$ cat config.mk
export PLATFORM = asap7
export DESIGN_NAME = audio_frame_arbiter_flat
export DESIGN_NICKNAME = d
export VERILOG_FILES = /design/src/rtl/audio_frame_arbiter_pkg.sv /design/src/rtl/audio_frame_arbiter_if.sv /design/src/rtl/audio_frame_arbiter_rr_pick.sv /design/src/rtl/audio_frame_arbiter.sv /design/src/flat_wrapper.sv
export SDC_FILE = /design/constraint.sdc
export NUM_CORES = 1
export LEC_CHECK = 0
export ABC_CLOCK_PERIOD_IN_PS = 470
export BUFFER_PORTS_ARGS = -buffer_cell BUFx4_ASAP7_75t_R
export CAP_MARGIN = 25
export CORE_ASPECT_RATIO = 2
export CORE_UTILIZATION = 48
export CORNER = WC
export CTS_BUF_LIST = BUFx8_ASAP7_75t_R
export DETAILED_ROUTE_END_ITERATION = 7
export PLACE_DENSITY = 0.84
export SYNTH_ARGS = -nofsm -noshare
export SYNTH_HDL_FRONTEND = slang
export SYNTH_SLANG_ARGS = --single-unit
export TNS_END_PERCENT = 10
$ cat constraint.sdc
# times in ps, capacitances in fF
create_clock -name clk -period 470 [get_ports clk]
set_input_delay 23.5 -clock clk [delete_from_list [all_inputs] [get_ports clk]]
set_output_delay 23.5 -clock clk [all_outputs]
set_load 2 [all_outputs]
$ cat src/rtl/audio_frame_arbiter_pkg.sv
// Shared types and constants for the AC97 frame arbiter.
package audio_pkg;

  localparam int unsigned FRAME_W = 64;
  localparam logic [FRAME_W-1:0] IDLE_FRAME = '0;

  typedef enum logic {
    IDLE      = 1'b0,
    WAIT_BUSY = 1'b1
  } state_e;

endpackage

$ cat src/rtl/audio_frame_arbiter_if.sv
// Producer/shifter-side bundle of the frame arbiter.
interface audio_frame_arbiter_if
  import audio_pkg::*;
#(
  parameter int unsigned N_REQ = 3
) ();

  logic [N_REQ-1:0]         req;
  logic [N_REQ*FRAME_W-1:0] req_data;
  logic                     lock0;
  logic [N_REQ-1:0]         gnt;
  logic                     shft_ready;
  logic                     shft_load;
  logic [FRAME_W-1:0]       shft_data;
  logic [15:0]              frames_sent;
  logic                     timeout_err;

  modport master (
    output req, req_data, lock0, shft_ready,
    input  gnt, shft_load, shft_data, frames_sent, timeout_err
  );

  modport slave (
    input  req, req_data, lock0, shft_ready,
    output gnt, shft_load, shft_data, frames_sent, timeout_err
  );

endinterface

$ cat src/rtl/audio_frame_arbiter_rr_pick.sv
// Combinational round-robin picker: search starts just after ptr_i and wraps.
module rr_pick #(
  parameter int unsigned N_REQ = 3,
  parameter int unsigned PTR_W = (N_REQ > 1) ? $clog2(N_REQ) : 1
) (
  input  logic [N_REQ-1:0] req_i,
  input  logic [PTR_W-1:0] ptr_i,
  output logic [N_REQ-1:0] win_oh_o,
  output logic [PTR_W-1:0] win_idx_o,
  output logic             valid_o
);

  logic [PTR_W-1:0] cur;
  logic             found;

  // Walk N_REQ positions from ptr_i+1; first asserted request wins.
  always_comb begin
    win_oh_o  = '0;
    win_idx_o = '0;
    found     = 1'b0;
    cur       = ptr_i;
    for (int unsigned off = 0; off < N_REQ; off++) begin
      cur = (cur == PTR_W'(N_REQ - 1)) ? '0 : cur + 1'b1;
      if (!found && req_i[cur]) begin
        found          = 1'b1;
        win_idx_o      = cur;
        win_oh_o[cur]  = 1'b1;
      end
    end
    valid_o = found;
  end

endmodule

$ cat src/rtl/audio_frame_arbiter.sv
// Grants one frame slot per shifter ready window, round-robin with a
// requester-0 lock, optional idle-frame fill and a busy-drop timeout.
module audio_frame_arbiter
  import audio_pkg::*;
#(
  parameter int unsigned N_REQ        = 3,
  parameter int unsigned IDLE_FILL    = 1,
  parameter int unsigned BUSY_TIMEOUT = 255
) (
  input  logic                  clk,
  input  logic                  rst,
  audio_frame_arbiter_if.slave  bus
);

  localparam int unsigned PTR_W = (N_REQ > 1) ? $clog2(N_REQ) : 1;

  state_e             state_q, state_d;
  logic [PTR_W-1:0]   ptr_q, ptr_d;
  logic [N_REQ-1:0]   gnt_q, gnt_d;
  logic               load_q, load_d;
  logic [FRAME_W-1:0] data_q, data_d;
  logic [15:0]        frames_q, frames_d;
  logic [7:0]         cnt_q, cnt_d;
  logic               err_q, err_d;

  logic [N_REQ-1:0]   elig;
  logic [N_REQ-1:0]   win_oh;
  logic [PTR_W-1:0]   win_idx;
  logic               win_valid;
  logic [FRAME_W-1:0] win_data;

  // Lock restricts eligibility to requester 0; other requests remain pending.
  always_comb begin
    elig = bus.req;
    if (bus.lock0) elig = bus.req & N_REQ'(1);
  end

  rr_pick #(
    .N_REQ (N_REQ),
    .PTR_W (PTR_W)
  ) u_pick (
    .req_i     (elig),
    .ptr_i     (ptr_q),
    .win_oh_o  (win_oh),
    .win_idx_o (win_idx),
    .valid_o   (win_valid)
  );

  // Select the winning requester's frame from the flattened bus.
  always_comb begin
    win_data = '0;
    for (int unsigned i = 0; i < N_REQ; i++) begin
      if (win_oh[i]) win_data = bus.req_data[FRAME_W*i +: FRAME_W];
    end
  end

  // Next-state and registered-output decisions.
  always_comb begin
    state_d  = state_q;
    ptr_d    = ptr_q;
    gnt_d    = '0;
    load_d   = 1'b0;
    data_d   = data_q;
    frames_d = frames_q;
    cnt_d    = cnt_q;
    err_d    = err_q;
    unique case (state_q)
      IDLE: begin
        cnt_d = '0;
        if (bus.shft_ready) begin
          if (win_valid) begin
            gnt_d    = win_oh;
            load_d   = 1'b1;
            data_d   = win_data;
            frames_d = frames_q + 16'd1;
            ptr_d    = win_idx;
            state_d  = WAIT_BUSY;
          end else if (IDLE_FILL != 0) begin
            load_d  = 1'b1;
            data_d  = IDLE_FRAME;
            state_d = WAIT_BUSY;
          end
        end
      end
      WAIT_BUSY: begin
        if (!bus.shft_ready) begin
          cnt_d   = '0;
          state_d = IDLE;
        end else if (cnt_q == 8'(BUSY_TIMEOUT - 1)) begin
          cnt_d   = '0;
          err_d   = 1'b1;
          state_d = IDLE;
        end else begin
          cnt_d = cnt_q + 8'd1;
        end
      end
      default: state_d = IDLE;
    endcase
  end

  // State and output registers with synchronous reset.
  always_ff @(posedge clk) begin
    if (rst) begin
      state_q  <= IDLE;
      ptr_q    <= PTR_W'(N_REQ - 1);
      gnt_q    <= '0;
      load_q   <= 1'b0;
      data_q   <= '0;
      frames_q <= '0;
      cnt_q    <= '0;
      err_q    <= 1'b0;
    end else begin
      state_q  <= state_d;
      ptr_q    <= ptr_d;
      gnt_q    <= gnt_d;
      load_q   <= load_d;
      data_q   <= data_d;
      frames_q <= frames_d;
      cnt_q    <= cnt_d;
      err_q    <= err_d;
    end
  end

  assign bus.gnt         = gnt_q;
  assign bus.shft_load   = load_q;
  assign bus.shft_data   = data_q;
  assign bus.frames_sent = frames_q;
  assign bus.timeout_err = err_q;

endmodule

$ cat src/flat_wrapper.sv
// flat-port wrapper written by rule: the top's interface ports become plain ports
module audio_frame_arbiter_flat import audio_pkg::*;
#(
  parameter int unsigned N_REQ        = 3,
  parameter int unsigned IDLE_FILL    = 1,
  parameter int unsigned BUSY_TIMEOUT = 255
)
  (clk, rst, bus_req, bus_req_data, bus_lock0, bus_shft_ready, bus_gnt, bus_shft_load, bus_shft_data, bus_frames_sent, bus_timeout_err);
  audio_frame_arbiter_if #(.N_REQ(N_REQ)) bus_i ();
  input  logic clk;
  input  logic rst;
  input wire logic [$bits(bus_i.req)-1:0] bus_req;
  input wire logic [$bits(bus_i.req_data)-1:0] bus_req_data;
  input wire logic [$bits(bus_i.lock0)-1:0] bus_lock0;
  input wire logic [$bits(bus_i.shft_ready)-1:0] bus_shft_ready;
  output wire logic [$bits(bus_i.gnt)-1:0] bus_gnt;
  output wire logic [$bits(bus_i.shft_load)-1:0] bus_shft_load;
  output wire logic [$bits(bus_i.shft_data)-1:0] bus_shft_data;
  output wire logic [$bits(bus_i.frames_sent)-1:0] bus_frames_sent;
  output wire logic [$bits(bus_i.timeout_err)-1:0] bus_timeout_err;
  assign bus_i.req = bus_req;
  assign bus_i.req_data = bus_req_data;
  assign bus_i.lock0 = bus_lock0;
  assign bus_i.shft_ready = bus_shft_ready;
  assign bus_gnt = bus_i.gnt;
  assign bus_shft_load = bus_i.shft_load;
  assign bus_shft_data = bus_i.shft_data;
  assign bus_frames_sent = bus_i.frames_sent;
  assign bus_timeout_err = bus_i.timeout_err;
  audio_frame_arbiter #(.N_REQ(N_REQ), .IDLE_FILL(IDLE_FILL), .BUSY_TIMEOUT(BUSY_TIMEOUT)) u_core (.clk(clk), .rst(rst), .bus(bus_i));
endmodule
==> flow_metrics.py, run 1 <==
metrics = {
    "setup_path": {
        "path_class": "reg2reg",
        "rrSetupSlack_ps": 24,
        "path_cells": "AND2x2 > OA211x2 > BUFx6f > AO32x1 > AO222x2",
        "arrival_ps": 518,
        "cpPeakStageDelay_ps": 100,
        "cp_max_fo": 62,
        "r2r-start": "u_core.ptr_q[0]$_SDFFE_PP0P_",
        "r2r_cells": 5,
        "cp-start-kind": "flop",
        "slowest_stage": "DFFHQNx1",
        "end_kind": "flop",
        "required_ps": 542,
        "r2r_end": "u_core.bus.shft_data[22]$_SDFFE_PP0P_",
    },
    "place": {
        "dp_slack_ps": 62.7,
        "hpwl_um": 1660,
        "port_buffers": 283,
        "gp_congestion": 0.596,
    },
    "floorplan": {
        "start_util_pct": 49.3,
        "fp-row-count": 60,
        "die_h_um": 18.5,
        "fp.dieW_um": 10.3,
        "core-area_sq_um": 133,
        "io_pins": 284,
        "dieArea_sq_um": 190,
    },
    "worst_hold_path": {
        "whs_endpoint": "u_core.bus.shft_data[41]$_SDFFE_PP0P_",
        "min_path_type": "in2reg",
        "min_path_cells": 2,
        "min-delay-start": "bus_req_data[169]",
    },
    "detailed_routing": {
        "first_pass_iters": 4,
        "via_count": 6536,
        "drtIter0Drc": 238,
        "wire_per_inst_um": 2.45,
        "postRouteAntennaNets": 0,
        "route.detailed.drc": 0,
        "viasPerCell": 7.32,
        "wirelength_um": 2190,
    },
    "synth": {
        "yosysMostFrequentCell": "DFFHQNx1",
        "ys_top_cells_by_count": "96 x DFFHQNx1, 91 x INVx1, 64 x AO222x2, 64 x AO32x1, 34 x BUFx2",
        "synth_cells": 473,
        "synth_area_per_cell_sq_um": 0.139,
        "synth_seq_area_share_pct": 42.7,
        "yosys.area.top_type_share_pct": 42.7,
        "synthTopCellsByArea": "DFFHQNx1 43%, AO222x2 17%, AO32x1 11%",
        "yosysWarnings": 1,
        "synth_nets": 672,
        "synth_cell_types": 31,
        "synthFlopType": "DFFHQNx1",
        "syn_area_sq_um": 65.6,
        "synthArstFlopShare_pct": 0,
        "yosysTopAreaCell": "DFFHQNx1",
        "synth-seq-cells": 96,
    },
    "clocking": {
        "tritoncts": "done",
        "clock_sinks": 96,
        "clkSlewWorstSetupHoldPaths_ps": 28,
        "clk_latency_ps": 78,
        "ctsRootBufferMaster": "BUFx8",
        "postCtsSetupBuffers": 0,
        "clockBufferDepth": 2,
        "numCtsBuffers": 9,
        "h-tree-depth": 3,
    },
    "finish": {
        "fillers": 683,
        "n_antenna_cell": 0,
        "area_growth_syn_to_layout_pct": 52.8,
        "drive_above_1_share_pct": 57.1,
        "layout.nets": 968,
    },
    "sta": {
        "setup_viol": 0,
        "hold_violations": 0,
        "setup_ws_ps": 24.3,
        "max-slew-margin-rel_pct": 19.3,
        "tightest_slew_ps": 258,
        "finClkSkew_ps": 5.02,
        "whs_ps": 2.40,
        "fmax_mhz": 2240,
        "rsz0062_at_grt": "no",
        "finalCritPeriodShare_pct": 94.8,
        "finalMaxSlewViolations": 0,
        "setup_tns_ps": 0,
        "period_needed_ps": 446,
    },
    "global_routing": {
        "grt_max_degree": 69,
        "grtUsageTotal_pct": 13.3,
        "grt_first_pass_wirelength_um": 3270,
        "grt.overflow.total": 0,
        "grt_pass1_vias": 6247,
    },
    "status": {
        "run_status": "complete, no violations",
    },
    "pwr": {
        "peakVddDrop_mv": 2.16,
        "power_w": 0.000442,
        "p_per_area_mw_per_mm2": 4420,
        "p_leak_nw": 1420,
    },
    "flow_run": {
        "drv_cap": 0,
    },
}
-- cells by family (layout without fill, tap and decap cells) --
group	count (synthesis)	in the layout	share of synthesized area, %
simple gates	77	77	11.1
xor+xnor	3	3	0.734
compound gates	155	155	33.2
buf+inv	142	442	12.3
flops	96	96	42.7
-- placed cells by master, fill, tap and decap left out, drive strengths merged --
cell,instances
AND4,6
OR2,5
AO21,11
AO211,1
AO32,64
OAI21,2
OA211,5
AND5,4
XOR2,2
OR5,4
NAND2,7
NOR3,2
AOI21,5
AND3,12
NOR2,8
INV,97
OAI22,1
AND2,11
AOI211,2
OR4,5
XNOR2,1
DFFHQN,96
BUF,345
OR3,13
AO222,64
-- worst max-delay path by stage --
stage | slack (ps) | to | from | depth (start not counted)
after floorplan | 65 | u_core.bus.frames_sent[14]$_SDFFE_PP0P_ | u_core.bus.frames_sent[6]$_SDFFE_PP0P_ | 5
after global placement | 68 | u_core.bus.shft_data[62]$_SDFFE_PP0P_ | u_core.ptr_q[0]$_SDFFE_PP0P_ | 5
after detailed placement | 63 | u_core.bus.shft_data[19]$_SDFFE_PP0P_ | u_core.ptr_q[0]$_SDFFE_PP0P_ | 5
after CTS | 59 | u_core.bus.shft_data[18]$_SDFFE_PP0P_ | u_core.ptr_q[0]$_SDFFE_PP0P_ | 5
after global routing | 30 | u_core.bus.shft_data[19]$_SDFFE_PP0P_ | u_core.ptr_q[0]$_SDFFE_PP0P_ | 5
final | 24 | u_core.bus.shft_data[22]$_SDFFE_PP0P_ | u_core.ptr_q[0]$_SDFFE_PP0P_ | 5
-- final cells by class --
class / count / area (sq um) / share of cell area (%)
Clock buffer: 10 / 1.75 / 1.75
Clock inverter: 5 / 0.394 / 0.393
Inverter: 92 / 4.04 / 4.03
Multi-Input combinational cell: 235 / 29.5 / 29.5
Sequential cell: 96 / 28.0 / 27.9
Tap cell: 120 / 3.50 / 3.49
Timing Repair Buffer: 335 / 33.0 / 32.9
-- metrics by stage --
step                      util, %  instance area (sq um)  std cells
after floorplan                 -                   65.6        473
after global placement       71.5                   95.1        838
after detailed placement     71.5                   95.1        838
after CTS                    73.3                   97.5        856
after global routing         75.4                    100        893
final                        75.4                    100        893
-- routing by layer --
layer,global-route usage [%],vias up,wire length [um]
M1,-,2428,-
M2,25.4,3335,675
M5,8.61,0,214
M6,0,0,0
M3,26.7,597,1050
M4,4.89,176,242
M7,0,-,0
-- timing repair --
action / 4_1_cts / 5_1_grt
hold endpoints to repair: 3 / 37
resized for setup: 0 / 0
hold buffers: 3 / 37
-- worst max-delay path: cells and delay by family, from the launching register on --
| family | cells | cell delay, ps |
|---|---|---|
| DFF | 1 | 100 |
| AOI/OAI and AO/OA | 3 | 204 |
| buffers and inverters | 1 | 45 |
| and+or+nand+nor | 1 | 48 |
-- power by group --
part	switching, W	internal [W]
Sequential	0.00000354	0.000204
Clock	0.0000654	0.0000603
Combinational	0.0000403	0.0000673
Total	0.000109	0.000332
-- flip-flops by register name, indices dropped and copies added (netlist names) --
name and count:
u_core.bus.gnt 3, u_core.cnt_q 8, u_core.bus.shft_load 1, u_core.bus.timeout_err 1, u_core.bus.frames_sent 16, u_core.bus.shft_data 64
u_core.ptr_q 2, u_core.state_q 1
No activity file was read; power rests on OpenSTA's default activity.
==> run 2, diff against run 1 <==
Settings changed: CAP_MARGIN 25 to unset, CORE_ASPECT_RATIO 2 to 1.5, GPL_TIMING_DRIVEN set to 0.
==> run 2 against run 1 <==
Critical path depth stayed put. Clock skew is 0.34 ps lower. Wire length is 0.50% higher. Critical endpoint is now u_core.bus.frames_sent[14]$_SDFFE_PP0P_. Final area is 2.8% higher.
==> flow_metrics.py, run 2 (synthesis gave the netlist of run 1 again) <==
metrics = {
    "floorplan": {
        "io_pins": 284,
        "core-area_sq_um": 133,
        "fp.dieW_um": 11.5,
        "dieArea_sq_um": 188,
        "start_util_pct": 49.1,
        "die_h_um": 16.3,
        "fp-row-count": 52,
    },
    "status": {
        "run_status": "complete, no violations",
    },
    "clocking": {
        "hold_buffers": 5,
        "numCtsBuffers": 9,
        "postCtsSetupBuffers": 0,
        "tritoncts": "done",
        "ctsRootBufferMaster": "BUFx8",
        "cts.repair.resized": 0,
        "clock_sinks": 96,
        "clkSlewWorstSetupHoldPaths_ps": 28,
        "clk_latency_ps": 79,
        "h-tree-depth": 3,
        "clockBufferDepth": 2,
    },
    "sta": {
        "finalCritPeriodShare_pct": 92.3,
        "finClkSkew_ps": 4.69,
        "setup_tns_ps": 0,
        "period_needed_ps": 434,
        "setup_viol": 0,
        "tightest_slew_ps": 111,
        "max-slew-margin-rel_pct": 65.3,
        "setup_ws_ps": 36.3,
        "fmax_mhz": 2310,
        "finalMaxSlewViolations": 0,
        "rsz0062_at_grt": "no",
        "hold_violations": 0,
    },
    "setup_path": {
        "cp-start-kind": "flop",
        "required_ps": 546,
        "path_class": "reg2reg",
        "cp_max_fo": 7,
        "arrival_ps": 510,
        "r2r_cells": 5,
        "end_kind": "flop",
    },
    "global_routing": {
        "grt_first_pass_wirelength_um": 3240,
        "grt_pass1_vias": 6147,
        "grt_max_degree": 17,
        "grt.overflow.total": 0,
        "grtUsageTotal_pct": 13.4,
    },
    "finish": {
        "layout.nets": 1009,
        "drive_above_1_share_pct": 59.3,
        "largest_reg_flops": 64,
        "area_growth_syn_to_layout_pct": 57.1,
        "fillers": 658,
        "final_common_cell": "BUFx4",
        "n_antenna_cell": 0,
        "final_cell_mix": "281 x BUFx4, 96 x DFFHQNx1, 91 x INVx1",
    },
    "detailed_routing": {
        "viasPerCell": 7.39,
        "wire_per_inst_um": 2.39,
        "first_pass_iters": 4,
        "drtIter0Drc": 181,
        "route.detailed.drc": 0,
        "postRouteAntennaNets": 0,
        "wirelength_um": 2200,
        "via_count": 6792,
    },
    "pwr": {
        "p_per_area_mw_per_mm2": 4370,
        "peakVddDrop_mv": 1.90,
        "p_leak_nw": 1490,
    },
    "worst_hold_path": {
        "min_path_cells": 3,
        "min_path_type": "in2reg",
    },
    "flow_run": {
        "drv_cap": 0,
    },
    "place": {
        "dp_slack_ps": 43.5,
        "gp_congestion": 0.566,
        "hpwl_um": 1740,
        "port_buffers": 281,
    },
}
run 2: cell count changes in the layout (fill, tap and decap cells not counted), sizes merged:
cell	before	now
BUF	345	386
CKINVDC	0	1
run 2: path summary, 6_finish.rpt:
| path | end | startpoint | slack (ps) |
|---|---|---|---|
| worst max register to register | u_core.bus.frames_sent[14]$_SDFFE_PP0P_ | u_core.bus.frames_sent[6]$_SDFFE_PP0P_ | 36 |
| worst min-delay path | u_core.bus.gnt[1]$_SDFF_PP0_ | bus_lock0 | 3 |
| worst max-delay path | u_core.bus.frames_sent[14]$_SDFFE_PP0P_ | u_core.bus.frames_sent[6]$_SDFFE_PP0P_ | 36 |
| worst min register to register | u_core.bus.timeout_err$_SDFFE_PP0P_ | u_core.bus.timeout_err$_SDFFE_PP0P_ | 80 |
run 2: final cells by class:
cell class / instances / area, sq um / share of cell area, %
plain buffers: 50 / 3.99 / 3.88
clock buffers: 10 / 1.75 / 1.70
clock inverters: 6 / 0.714 / 0.694
inverters: 92 / 4.04 / 3.92
multi-input cells: 235 / 29.5 / 28.7
flip-flops and latches: 96 / 28.0 / 27.2
well taps: 104 / 3.03 / 2.94
repair buffers: 326 / 32.0 / 31.0
run 2: stage by stage:
step           util, %  total power, W  std cells  hold WS [ps]  cell area [sq um]
2_1_floorplan        -        0.000264        473          26.8               65.6
3_3_place_gp      72.9        0.000320        858          61.6               97.3
3_5_place_dp      72.9        0.000321        858          61.9               97.3
4_1_cts           75.0        0.000446        879         0.180                100
5_1_grt           77.2        0.000460        919        0.0960                103
6_report          77.2        0.000450        919          2.72                103
run 2: worst max-delay path, cell delays in order (launching register included):
cell	delay, ps
DFFHQNx1	115
OR4x1	87
OR3x1	61
OR5x1	80
OA211x2	61
BUFx6f	27
run 2: power by group:
group / total, W / internal, W / switching, W / leakage [nW]
clock: 0.000130 / 0.0000616 / 0.0000681 / 40.9
sequential: 0.000208 / 0.000204 / 0.00000343 / 252
combinational: 0.000113 / 0.0000698 / 0.0000416 / 1190
total: 0.000450 / 0.000335 / 0.000113 / 1490
run 2: layer usage:
| layer | track usage (%) | part of all wire (%) | vias to the layer above | wire length (um) |
|---|---|---|---|---|
| M1 | - | - | 2511 | - |
| M2 | 27.6 | 32 | 3456 | 698 |
| M3 | 27.0 | 47 | 664 | 1030 |
| M4 | 5.71 | 14 | 161 | 310 |
| M5 | 5.31 | 7.0 | 0 | 154 |
| M6 | 0 | 0 | 0 | 0 |
| M7 | 0 | 0 | - | 0 |
